===== config.mk =====
export PLATFORM = asap7
export DESIGN_NAME = gate_test_sequencer_flat
export DESIGN_NICKNAME = d
export VERILOG_FILES = /design/src/rtl/gate_test_sequencer_if.sv /design/src/rtl/gate_test_sequencer.sv /design/src/flat_wrapper.sv
export SDC_FILE = /design/constraint.sdc
export NUM_CORES = 1
export LEC_CHECK = 0
export BUFFER_PORTS_ARGS = -buffer_cell BUFx3_ASAP7_75t_R
export CAP_MARGIN = 20
export CORE_MARGIN = 3
export CORE_UTILIZATION = 60
export CORNER = TC
export CTS_CLUSTER_SIZE = 40
export DETAILED_ROUTE_END_ITERATION = 16
export GPL_TIMING_DRIVEN = 0
export MAX_ROUTING_LAYER = M5
export PLACE_DENSITY = 0.95
export SKIP_CTS_REPAIR_TIMING = 1
export SKIP_LAST_GASP = 1
export SYNTH_ARGS = -nofsm -noshare
export SYNTH_HDL_FRONTEND = slang
export SYNTH_SLANG_ARGS = --single-unit
export TNS_END_PERCENT = 50

===== constraint.sdc =====
# times in ps, capacitances in fF
create_clock -name clk -period 660 [get_ports clk]
set_clock_uncertainty 5 [all_clocks]
set_input_delay 165 -clock clk [delete_from_list [all_inputs] [get_ports clk]]
set_output_delay 165 -clock clk [all_outputs]
set_load 5 [all_outputs]

===== src/rtl/gate_test_sequencer_if.sv =====
// rtl/gate_test_sequencer_if.sv - control, datapath-drive and result signals of the gate test sequencer
interface gate_test_sequencer_if;
  logic       start;
  logic       abort;
  logic [3:0] s_in;
  logic       a_out;
  logic       b_out;
  logic       c_out;
  logic       busy;
  logic       done;
  logic       pass;
  logic [3:0] fail_count;
  logic [2:0] first_fail;

  modport master (
    output start, abort, s_in,
    input  a_out, b_out, c_out, busy, done, pass, fail_count, first_fail
  );

  modport slave (
    input  start, abort, s_in,
    output a_out, b_out, c_out, busy, done, pass, fail_count, first_fail
  );
endinterface


===== src/rtl/gate_test_sequencer.sv =====
// rtl/gate_test_sequencer.sv - sweeps all 8 {A,B,C} vectors and compares the datapath against a truth table
module gate_test_sequencer #(
  parameter int unsigned SETTLE_CYCLES = 2,
  parameter logic [31:0] EXPECTED      = 32'h0000_0000
) (
  input  logic                  clk,
  input  logic                  rst,
  gate_test_sequencer_if.slave  bus
);
  typedef enum logic [2:0] {
    ST_IDLE,
    ST_DRIVE,
    ST_SETTLE,
    ST_CHECK,
    ST_DONE
  } state_t;

  localparam logic [3:0] SETTLE_LOAD = 4'(SETTLE_CYCLES);

  state_t     state_q, state_d;
  logic [2:0] idx_q, idx_d;
  logic [3:0] cnt_q, cnt_d;
  logic [3:0] fail_count_q, fail_count_d;
  logic [2:0] first_fail_q, first_fail_d;
  logic       pass_q, pass_d;

  logic       running;
  logic [3:0] exp_nibble;
  logic       mismatch;

  assign running    = (state_q == ST_DRIVE) || (state_q == ST_SETTLE) || (state_q == ST_CHECK);
  assign exp_nibble = EXPECTED[{idx_q, 2'b00} +: 4];
  assign mismatch   = (bus.s_in != exp_nibble);

  always_ff @(posedge clk or posedge rst) begin
    if (rst) begin
      state_q      <= ST_IDLE;
      idx_q        <= 3'd0;
      cnt_q        <= 4'd0;
      fail_count_q <= 4'd0;
      first_fail_q <= 3'd0;
      pass_q       <= 1'b0;
    end else begin
      state_q      <= state_d;
      idx_q        <= idx_d;
      cnt_q        <= cnt_d;
      fail_count_q <= fail_count_d;
      first_fail_q <= first_fail_d;
      pass_q       <= pass_d;
    end
  end

  always_comb begin
    state_d      = state_q;
    idx_d        = idx_q;
    cnt_d        = cnt_q;
    fail_count_d = fail_count_q;
    first_fail_d = first_fail_q;
    pass_d       = pass_q;

    case (state_q)
      ST_IDLE: begin
        if (bus.start) begin
          idx_d        = 3'd0;
          fail_count_d = 4'd0;
          first_fail_d = 3'd0;
          pass_d       = 1'b0;
          state_d      = ST_DRIVE;
        end
      end
      ST_DRIVE: begin
        cnt_d   = SETTLE_LOAD;
        state_d = ST_SETTLE;
      end
      ST_SETTLE: begin
        if (cnt_q <= 4'd1) begin
          state_d = ST_CHECK;
        end else begin
          cnt_d = cnt_q - 4'd1;
        end
      end
      ST_CHECK: begin
        if (mismatch) begin
          fail_count_d = fail_count_q + 4'd1;
          if (fail_count_q == 4'd0) begin
            first_fail_d = idx_q;
          end
        end
        // idx stops at 7 so the sweep can never wrap back onto vector 0
        if (idx_q == 3'd7) begin
          pass_d  = (fail_count_d == 4'd0);
          state_d = ST_DONE;
        end else begin
          idx_d   = idx_q + 3'd1;
          state_d = ST_DRIVE;
        end
      end
      ST_DONE: begin
        state_d = ST_IDLE;
      end
      default: begin
        state_d = ST_IDLE;
      end
    endcase

    // abort wins over any CHECK update in the same cycle; results freeze as they were
    if (running && bus.abort) begin
      state_d      = ST_IDLE;
      idx_d        = idx_q;
      cnt_d        = cnt_q;
      fail_count_d = fail_count_q;
      first_fail_d = first_fail_q;
      pass_d       = pass_q;
    end
  end

  assign bus.a_out      = idx_q[2];
  assign bus.b_out      = idx_q[1];
  assign bus.c_out      = idx_q[0];
  assign bus.busy       = running;
  assign bus.done       = (state_q == ST_DONE);
  assign bus.pass       = pass_q;
  assign bus.fail_count = fail_count_q;
  assign bus.first_fail = first_fail_q;
endmodule


===== src/flat_wrapper.sv =====
// flat-port wrapper written by rule: the top's interface ports become plain ports
module gate_test_sequencer_flat 
#(
  parameter int unsigned SETTLE_CYCLES = 2,
  parameter logic [31:0] EXPECTED      = 32'h0000_0000
)
  (clk, rst, bus_start, bus_abort, bus_s_in, bus_a_out, bus_b_out, bus_c_out, bus_busy, bus_done, bus_pass, bus_fail_count, bus_first_fail);
  gate_test_sequencer_if bus_i ();
  input  logic clk;
  input  logic rst;
  input wire logic [$bits(bus_i.start)-1:0] bus_start;
  input wire logic [$bits(bus_i.abort)-1:0] bus_abort;
  input wire logic [$bits(bus_i.s_in)-1:0] bus_s_in;
  output wire logic [$bits(bus_i.a_out)-1:0] bus_a_out;
  output wire logic [$bits(bus_i.b_out)-1:0] bus_b_out;
  output wire logic [$bits(bus_i.c_out)-1:0] bus_c_out;
  output wire logic [$bits(bus_i.busy)-1:0] bus_busy;
  output wire logic [$bits(bus_i.done)-1:0] bus_done;
  output wire logic [$bits(bus_i.pass)-1:0] bus_pass;
  output wire logic [$bits(bus_i.fail_count)-1:0] bus_fail_count;
  output wire logic [$bits(bus_i.first_fail)-1:0] bus_first_fail;
  assign bus_i.start = bus_start;
  assign bus_i.abort = bus_abort;
  assign bus_i.s_in = bus_s_in;
  assign bus_a_out = bus_i.a_out;
  assign bus_b_out = bus_i.b_out;
  assign bus_c_out = bus_i.c_out;
  assign bus_busy = bus_i.busy;
  assign bus_done = bus_i.done;
  assign bus_pass = bus_i.pass;
  assign bus_fail_count = bus_i.fail_count;
  assign bus_first_fail = bus_i.first_fail;
  gate_test_sequencer #(.SETTLE_CYCLES(SETTLE_CYCLES), .EXPECTED(EXPECTED)) u_core (.clk(clk), .rst(rst), .bus(bus_i));
endmodule

==> flow_summary.json, run 1 <==
{
  "power_mw": 0.117,
  "synth-seq-cells": 18,
  "syn_area_per_cell_um2": 0.143,
  "hp-class": "reg -> reg",
  "clkSlewWorstSetupHoldPaths_ps": 32,
  "first_pass_iters": 3,
  "setup_viol": 0,
  "cts-root-buf": "BUFx2",
  "p_per_area_mw_per_mm2": 6000,
  "final_common_cell": "BUFx3",
  "m4_length_um": 40,
  "critPathKind": "reg -> out",
  "fmax_mhz": 2580,
  "globalRoute.totalOverflow": 0,
  "initial_core_util": 0.676,
  "die_h_um": 11.1,
  "boundaryPins": 21,
  "cts_buffers": 3,
  "dr_wl_m3_um": 159,
  "final_util": 0.844,
  "worstMarginPinSlew_ps": 148,
  "grt_max_degree": 19,
  "syn_area_um2": 15.6,
  "fin_nets": 159,
  "ys_warn_count": 1,
  "grt_pass1_wl_um": 523,
  "maxSlewViolCount": 0,
  "final_cell_mix": "20 x BUFx3, 18 x DFFASRHQNx1, 18 x TIEHIx1",
  "clock_latency_ps": 46,
  "area_delta_synth_final_pct": 24.9,
  "ir_drop_mv": 3.24,
  "power_leakage_nw": 15.4,
  "n_antenna_cell": 0,
  "relSlewSlack": 0.539,
  "routed_wl_um": 321,
  "cts.sinks": 18,
  "cp_max_fo": 8,
  "gp_congestion": 0.548,
  "final_antenna_net_count": 0,
  "ys_types": 35,
  "h-tree-depth": 1,
  "end_kind": "output port",
  "die_w_um": 11.1,
  "core_area_um2": 23.1,
  "period_needed_ps": 387,
  "worstPathArrival_ps": 217,
  "first_global_vias": 1087,
  "drv_cap": 0,
  "post-route-drc-count": 0,
  "drt-m2-wl_um": 104,
  "ys_seq_area_frac": 0.438,
  "cts_buffer_depth": 2,
  "drt_iter0_markers": 68,
  "io_buffers": 20,
  "rows": 17,
  "avgRoutedWirePerCell_um": 1.74,
  "fillers": 108,
  "layout-drive-gt1-share": 0.353,
  "dieArea_um2": 123,
  "fin_crit_sh": 0.586,
  "hold_viol_final": 0,
  "vias": 1116,
  "start_kind": "register",
  "syn_inst": 109,
  "grt_usage": 0.0426,
  "avgViaCountPerCell": 6.07,
  "rsz0062_at_grt": "false",
  "fin_setup_tns_ps": 0,
  "worstPathRequired_ps": 490,
  "tritoncts": "done",
  "hpwl_um": 262,
  "status": "complete, no violations"
}
-- layout make-up --
type                    count  area, µm²  share of cell area
well taps                  34      0.991              0.0510
repair buffers             20       1.75              0.0900
tie cells                  18      0.787              0.0405
multi-input cells          70       7.68               0.395
flip-flops and latches     18       6.82               0.351
plain buffers               1      0.146             0.00750
inverters                  19      0.875              0.0450
clock buffers               4      0.394              0.0202
-- path summary, 6_finish.rpt --
check / start / end / slack, ps / cells after the start
max reg2reg: u_core.state_q[1] / u_core.cnt_q[2] / 397 / 5
min reg2reg: u_core.bus.first_fail[2] / u_core.bus.first_fail[2] / 50 / 1
min: u_core.bus.first_fail[2] / u_core.bus.first_fail[2] / 50 / 1
max: u_core.state_q[0] / bus_done / 273 / 3
min in group asynchronous: rst / u_core.bus.fail_count[3] / 142 / 2
max in group asynchronous: rst / u_core.state_q[0] / 478 / 2
-- worst max-delay path, stage by stage (launching register included) --
cell and delay, ps:
DFFASRHQNx1 88, AND2x4 39, AND2x2 21, BUFx3 22
-- cells in the mapped netlist (all sizes together) --
master,count,area share
NAND2,5,0.032
AO22,1,0.0094
XOR2,1,0.010
TIEHI,1,0.0028
OA21,6,0.039
OR2,1,0.0056
AO32,1,0.0084
OAI22,3,0.028
AO21,12,0.068
NOR2,6,0.041
OR4,2,0.014
OA211,3,0.022
BUF,1,0.0094
AND5,1,0.0075
AND4,3,0.020
XNOR2,3,0.033
NAND3,1,0.010
AOI21,4,0.030
INV,19,0.056
OAI21,2,0.015
AND3,6,0.035
AND2,5,0.036
DFFASRHQN,18,0.44
OR3,3,0.018
AOI211,1,0.011
-- registers in the layout, summed over array words and instances (netlist names) --
name / flops
u_core.idx_q: 3
u_core.bus.first_fail: 3
u_core.state_q: 3
u_core.bus.pass: 1
u_core.cnt_q: 4
u_core.bus.fail_count: 4
-- layer usage --
| metal | track usage | vias to the layer above | share of wire |
|---|---|---|---|
| M7 | - | - | 0 |
| M6 | - | 0 | 0 |
| M5 | 0.0111 | 0 | 0.053 |
| M4 | 0.0179 | 17 | 0.12 |
| M3 | 0.0643 | 75 | 0.50 |
| M2 | 0.0662 | 593 | 0.32 |
| M1 | - | 431 | - |
-- metrics by stage --
step           worst slack [ps]  hold WS [ps]  area, µm²  cells
3_5_place_dp                306          52.3       19.1    180
3_3_place_gp                311          52.0       19.1    180
4_1_cts                     273          50.7       19.4    184
5_1_grt                     265          54.0       19.4    184
6_report                    273          50.2       19.4    184
2_1_floorplan               330          50.1       16.3    126
-- where the power goes --
group	internal, mW	total [mW]	switching [mW]
registers	0.0296	0.0381	0.00848
clock network	0.00975	0.0197	0.00992
logic	0.0271	0.0590	0.0319
-- cell families (layout without fill, tap and decap cells) --
group / count (synthesis) / count (layout) / share of synthesized area
xor gates and xnor gates: 4 / 4 / 0.0431
buffers and inverters: 20 / 44 / 0.0655
DFF: 18 / 18 / 0.438
other: 1 / 18 / 0.00281
AOI/OAI and AO/OA: 33 / 33 / 0.232
and+or+nand+nor: 33 / 33 / 0.218
Power figures use the tool's default switching activity.
==> run 2: changes to the inputs <==
Settings changed: ABC_AREA from default to 1, CORE_UTILIZATION 60 to 57, PLACE_DENSITY 0.95 to 0.9.
Clock period 660 ps to 360 ps, I/O delays scaled along.
==> flow_summary.json, run 2 <==
{
  "p_comb_frac": 0.608,
  "final_cell_count_no_fill": 219,
  "status": "complete, no violations",
  "tritoncts": "done",
  "r2r_cells": 5,
  "first_pass_iters": 2,
  "holdPathEnd": "u_core.state_q[1]",
  "cts-root-buf": "BUFx2",
  "synth_area_leader_cell": "DFFASRHQNx1",
  "fin_nets": 188,
  "ys_warn_count": 1,
  "fin_crit_sh": 0.880,
  "grt_usage": 0.0412,
  "timing.rr.end": "u_core.idx_q[0]",
  "rsz0062_at_grt": "false",
  "synth-seq-cells": 18,
  "power_switching_mw": 0.144,
  "hold_viol_final": 0,
  "min-delay-start": "bus_abort",
  "synth_area_leaders": "DFFASRHQNx1 37%, NAND2x1 9.9%, OAI21x1 8.8%, NOR2x1 7.1%, INVx1 3.8%",
  "netlist.area_leader.share": 0.367,
  "die_h_um": 11.7,
  "hold_depth": 2,
  "post-route-drc-count": 0,
  "layout-drive-gt1-share": 0.307,
  "fin_setup_tns_ps": 0,
  "area_delta_synth_final_pct": 21.8,
  "gp_congestion": 0.538,
  "yosysMostFrequentCell": "NAND2x1",
  "grt_max_degree": 19,
  "period_needed_ps": 317,
  "grt_pass1_wl_um": 562,
  "p_int_mw": 0.156,
  "dieArea_um2": 137,
  "routed_wl_um": 344,
  "globalRoute.totalOverflow": 0,
  "p_seq_frac": 0.269,
  "vias": 1263,
  "ys_seq_area_frac": 0.367,
  "cp_max_fo": 6,
  "final_cell_mix": "21 x BUFx3, 21 x NAND2x1, 18 x DFFASRHQNx1, 18 x TIEHIx1, 16 x INVx1",
  "setup_viol": 0,
  "clock_latency_ps": 46,
  "hp-class": "in -> reg",
  "cts_buffer_depth": 2,
  "r2r_start": "u_core.state_q[0]",
  "h-tree-depth": 1,
  "critPathKind": "reg -> out",
  "switching_share": 0.481,
  "initial_core_util": 0.607,
  "drv_cap": 0,
  "worstPathRequired_ps": 265,
  "ys_types": 30,
  "power_frac_clock": 0.123,
  "cts.sinks": 18,
  "final_antenna_net_count": 0,
  "avgRoutedWirePerCell_um": 1.57,
  "synthTopCellsByCount": "21 x NAND2x1, 18 x DFFASRHQNx1, 16 x INVx1",
  "p_per_area_mw_per_mm2": 13300,
  "syn_area_um2": 18.6,
  "relSlewSlack": 0.540,
  "power_leakage_nw": 17.6,
  "start_kind": "register",
  "end_kind": "output port",
  "core_area_um2": 30.6,
  "die_w_um": 11.7,
  "maxSlewViolCount": 0,
  "rows": 20,
  "first_global_vias": 1201,
  "n_antenna_cell": 0,
  "ir_drop_mv": 7.34,
  "synth_ff_type": "DFFASRHQNx1",
  "avgViaCountPerCell": 5.77,
  "worstPathArrival_ps": 222,
  "drt_iter0_markers": 27,
  "boundaryPins": 21,
  "worstMarginPinSlew_ps": 147,
  "hpwl_um": 297,
  "async_reset_ff_frac": 1.00,
  "syn_area_per_cell_um2": 0.135,
  "syn_inst": 138,
  "dp.cells": 215,
  "ff2ff_setup_slack_ps": 77,
  "fmax_mhz": 3160,
  "clkSlewWorstSetupHoldPaths_ps": 32,
  "io_buffers": 20,
  "cts_buffers": 3
}
==> run 2: cell count changes after synthesis, moves of 4 or more <==
cell | previous run | this run
OAI21x1 | 2 | 14
NOR2x1 | 4 | 15
NAND2x1 | 4 | 21
OA21x2 | 6 | 2
AO21x1 | 11 | 2
==> run 2: worst max path at each step <==
stage	startpoint	cells past startpoint	slack, ps	endpoint
after floorplan	u_core.state_q[1]	7	102	u_core.cnt_q[3]
after global placement	u_core.state_q[0]	6	89	u_core.idx_q[2]
after detailed placement	u_core.state_q[0]	6	81	u_core.idx_q[2]
after CTS	u_core.state_q[0]	3	42	bus_busy
after global routing	u_core.state_q[0]	3	36	bus_busy
final	u_core.state_q[0]	3	43	bus_busy
==> run 2: cell families after synthesis <==
group,synth area share
DFF,0.367
other,0.00235
xor gates and xnor gates,0.0345
and+or+nand+nor,0.345
AOI/OAI and AO/OA,0.179
buffers and inverters,0.0714
==> run 2: critical path: stages, from the launching register on <==
cell,delay [ps]
DFFASRHQNx1,89
NAND2x2,36
AND2x2,27
BUFx3,23
==> run 2: layout make-up <==
class	count	area, µm²
multi-input cells	95	10.4
tie cells	18	0.787
inverters	20	0.948
fillers	150	7.99
well taps	40	1.17
plain buffers	4	0.379
repair buffers	20	1.75
flip-flops and latches	18	6.82
clock buffers	4	0.394
==> run 2: metal layers <==
metal,vias up,track usage,wire [µm]
M7,-,-,0
M6,0,-,0
M5,0,0.0111,15
M4,13,0.0143,34
M3,60,0.0634,170
M2,686,0.0650,124
M1,504,-,-
==> run 2: power by group through the flow <==
stage	clock (mW)	sequential [mW]	combinational, mW
6_report	0.0369	0.0807	0.183
3_3_place_gp	0	0.0815	0.180
5_1_grt	0.0394	0.0820	0.191
2_1_floorplan	0	0.0801	0.157
3_5_place_dp	0	0.0819	0.184
4_1_cts	0.0371	0.0806	0.184
==> run 2: metrics by stage <==
stage	area, µm²	hold WS [ps]	worst slack [ps]	power [mW]	utilization
floorplan	19.3	49.8	102	0.238	-
global route	22.6	39.7	35.9	0.313	0.739
detailed placement	22.2	51.9	81.5	0.266	0.726
finish	22.6	41.6	43.2	0.300	0.739
CTS	22.6	41.1	42.5	0.301	0.739
global placement	22.2	51.4	88.7	0.261	0.726
==> run 3: changes to the inputs <==
Settings changed: BUFFER_PORTS_ARGS -buffer_cell BUFx3_ASAP7_75t_R to default, CORE_UTILIZATION 57 to 60, DONT_BUFFER_PORTS from default to 1, PLACE_DENSITY 0.9 to 0.87, SKIP_CTS_REPAIR_TIMING 1 to default.
==> flow_summary.json, run 3 (same netlist as run 2, synthesis figures left out) <==
{
  "ir_drop_mv": 4.91,
  "rsz0062_at_grt": "false",
  "cp_max_fo": 6,
  "cp_cell_sequence": "NAND2x2 > AND2x2",
  "hold_viol_final": 0,
  "rows": 19,
  "n_antenna_cell": 0,
  "fin_setup_tns_ps": 0,
  "routed_wl_um": 354,
  "max_stage_delay_ps": 88,
  "m4_length_um": 43,
  "hold_buffers": 0,
  "first_pass_iters": 2,
  "cts_setup_buffers": 0,
  "drv_cap": 0,
  "place_area_um2": 20.4,
  "dr_wl_m3_um": 170,
  "drt-m2-wl_um": 124,
  "fmax_mhz": 3320,
  "worstMarginPinSlew_ps": 155,
  "tritoncts": "done",
  "final_antenna_net_count": 0,
  "cts_buffer_depth": 2,
  "worstPathArrival_ps": 207,
  "io_buffers": 0,
  "critPathKind": "reg -> out",
  "final_cell_count_no_fill": 196,
  "hpwl_um": 292,
  "cts-root-buf": "BUFx2",
  "core_area_um2": 28.3,
  "period_needed_ps": 302,
  "grt_max_degree": 19,
  "final_cell_mix": "21 x NAND2x1, 18 x DFFASRHQNx1, 18 x TIEHIx1",
  "drt_iter0_markers": 16,
  "fin_nets": 168,
  "gp_congestion": 0.527,
  "p_per_area_mw_per_mm2": 13500,
  "die_h_um": 11.6,
  "dieArea_um2": 134,
  "vias": 1223,
  "avgViaCountPerCell": 6.24,
  "relSlewSlack": 0.515,
  "clkSlewWorstSetupHoldPaths_ps": 29,
  "globalRoute.totalOverflow": 0,
  "cts.sinks": 18,
  "grt_usage": 0.0440,
  "fin_hold_ws_ps": 28.1,
  "cts_buffers": 3,
  "dp.cells": 193,
  "first_global_vias": 1216,
  "boundaryPins": 21,
  "cts_resized": 0,
  "fillers": 171,
  "layout-drive-gt1-share": 0.215,
  "grt_pass1_wl_um": 585,
  "final_util": 0.731,
  "area_delta_synth_final_pct": 11.1,
  "setup_viol": 0,
  "start_kind": "register",
  "hp-class": "in -> reg",
  "fin_area_um2": 20.6,
  "multi_input_area_um2": 10.4,
  "clock_latency_ps": 45,
  "worstPathRequired_ps": 265,
  "status": "complete, no violations",
  "crit_slowest_cell": "DFFASRHQNx1",
  "die_w_um": 11.6,
  "h-tree-depth": 1,
  "final_common_cell": "NAND2x1",
  "regArea_um2": 6.82,
  "end_kind": "output port",
  "avgRoutedWirePerCell_um": 1.81,
  "maxSlewViolCount": 0,
  "power_leakage_nw": 14.3,
  "post-route-drc-count": 0,
  "initial_core_util": 0.657,
  "fin_crit_sh": 0.838
}
[run 3: cell type report]
cell class | count | share of cell area
multi-input combinational | 95 | 0.503
tie | 18 | 0.0381
sequential | 18 | 0.331
tap | 38 | 0.0537
buffer | 4 | 0.0184
clock buffer | 3 | 0.0106
inverter | 20 | 0.0459
[run 3: routing by layer]
metal  track usage  part of all wire  up-vias
M6               -                 0        0
M4          0.0179              0.12       14
M3          0.0671              0.48       67
M7               -                 0        -
M5          0.0145             0.042        0
M1               -                 -      463
M2          0.0653              0.35      679
[run 3: report_power, final]
group	switching (mW)	internal (mW)	leakage, nW
Clock	0.0174	0.00872	0.205
Sequential	0.0187	0.0621	2.66
Combinational	0.105	0.0660	11.4
[run 3: worst max-delay path, delay by kind of cell (launching register included)]
family,cells,cell delay [ps]
DFF,1,88
and+or+nand+nor,2,73
[run 3: through the flow]
step	power, mW	setup slack [ps]
finish	0.278	58.4
global route	0.290	51.6
CTS	0.279	58.0
detailed placement	0.253	85.6
global placement	0.249	88.5
floorplan	0.238	102
[run 3: path summary, 6_finish.rpt]
path | from | end | slack [ps] | cells after the start
max | u_core.state_q[0] | bus_busy | 58 | 2
min | bus_abort | u_core.state_q[1] | 28 | 1
max reg2reg | u_core.state_q[0] | u_core.idx_q[1] | 83 | 6
min reg2reg | u_core.bus.first_fail[1] | u_core.bus.first_fail[1] | 50 | 1
max in group asynchronous | rst | u_core.cnt_q[1] | 266 | 1
min in group asynchronous | rst | u_core.idx_q[1] | 56 | 1
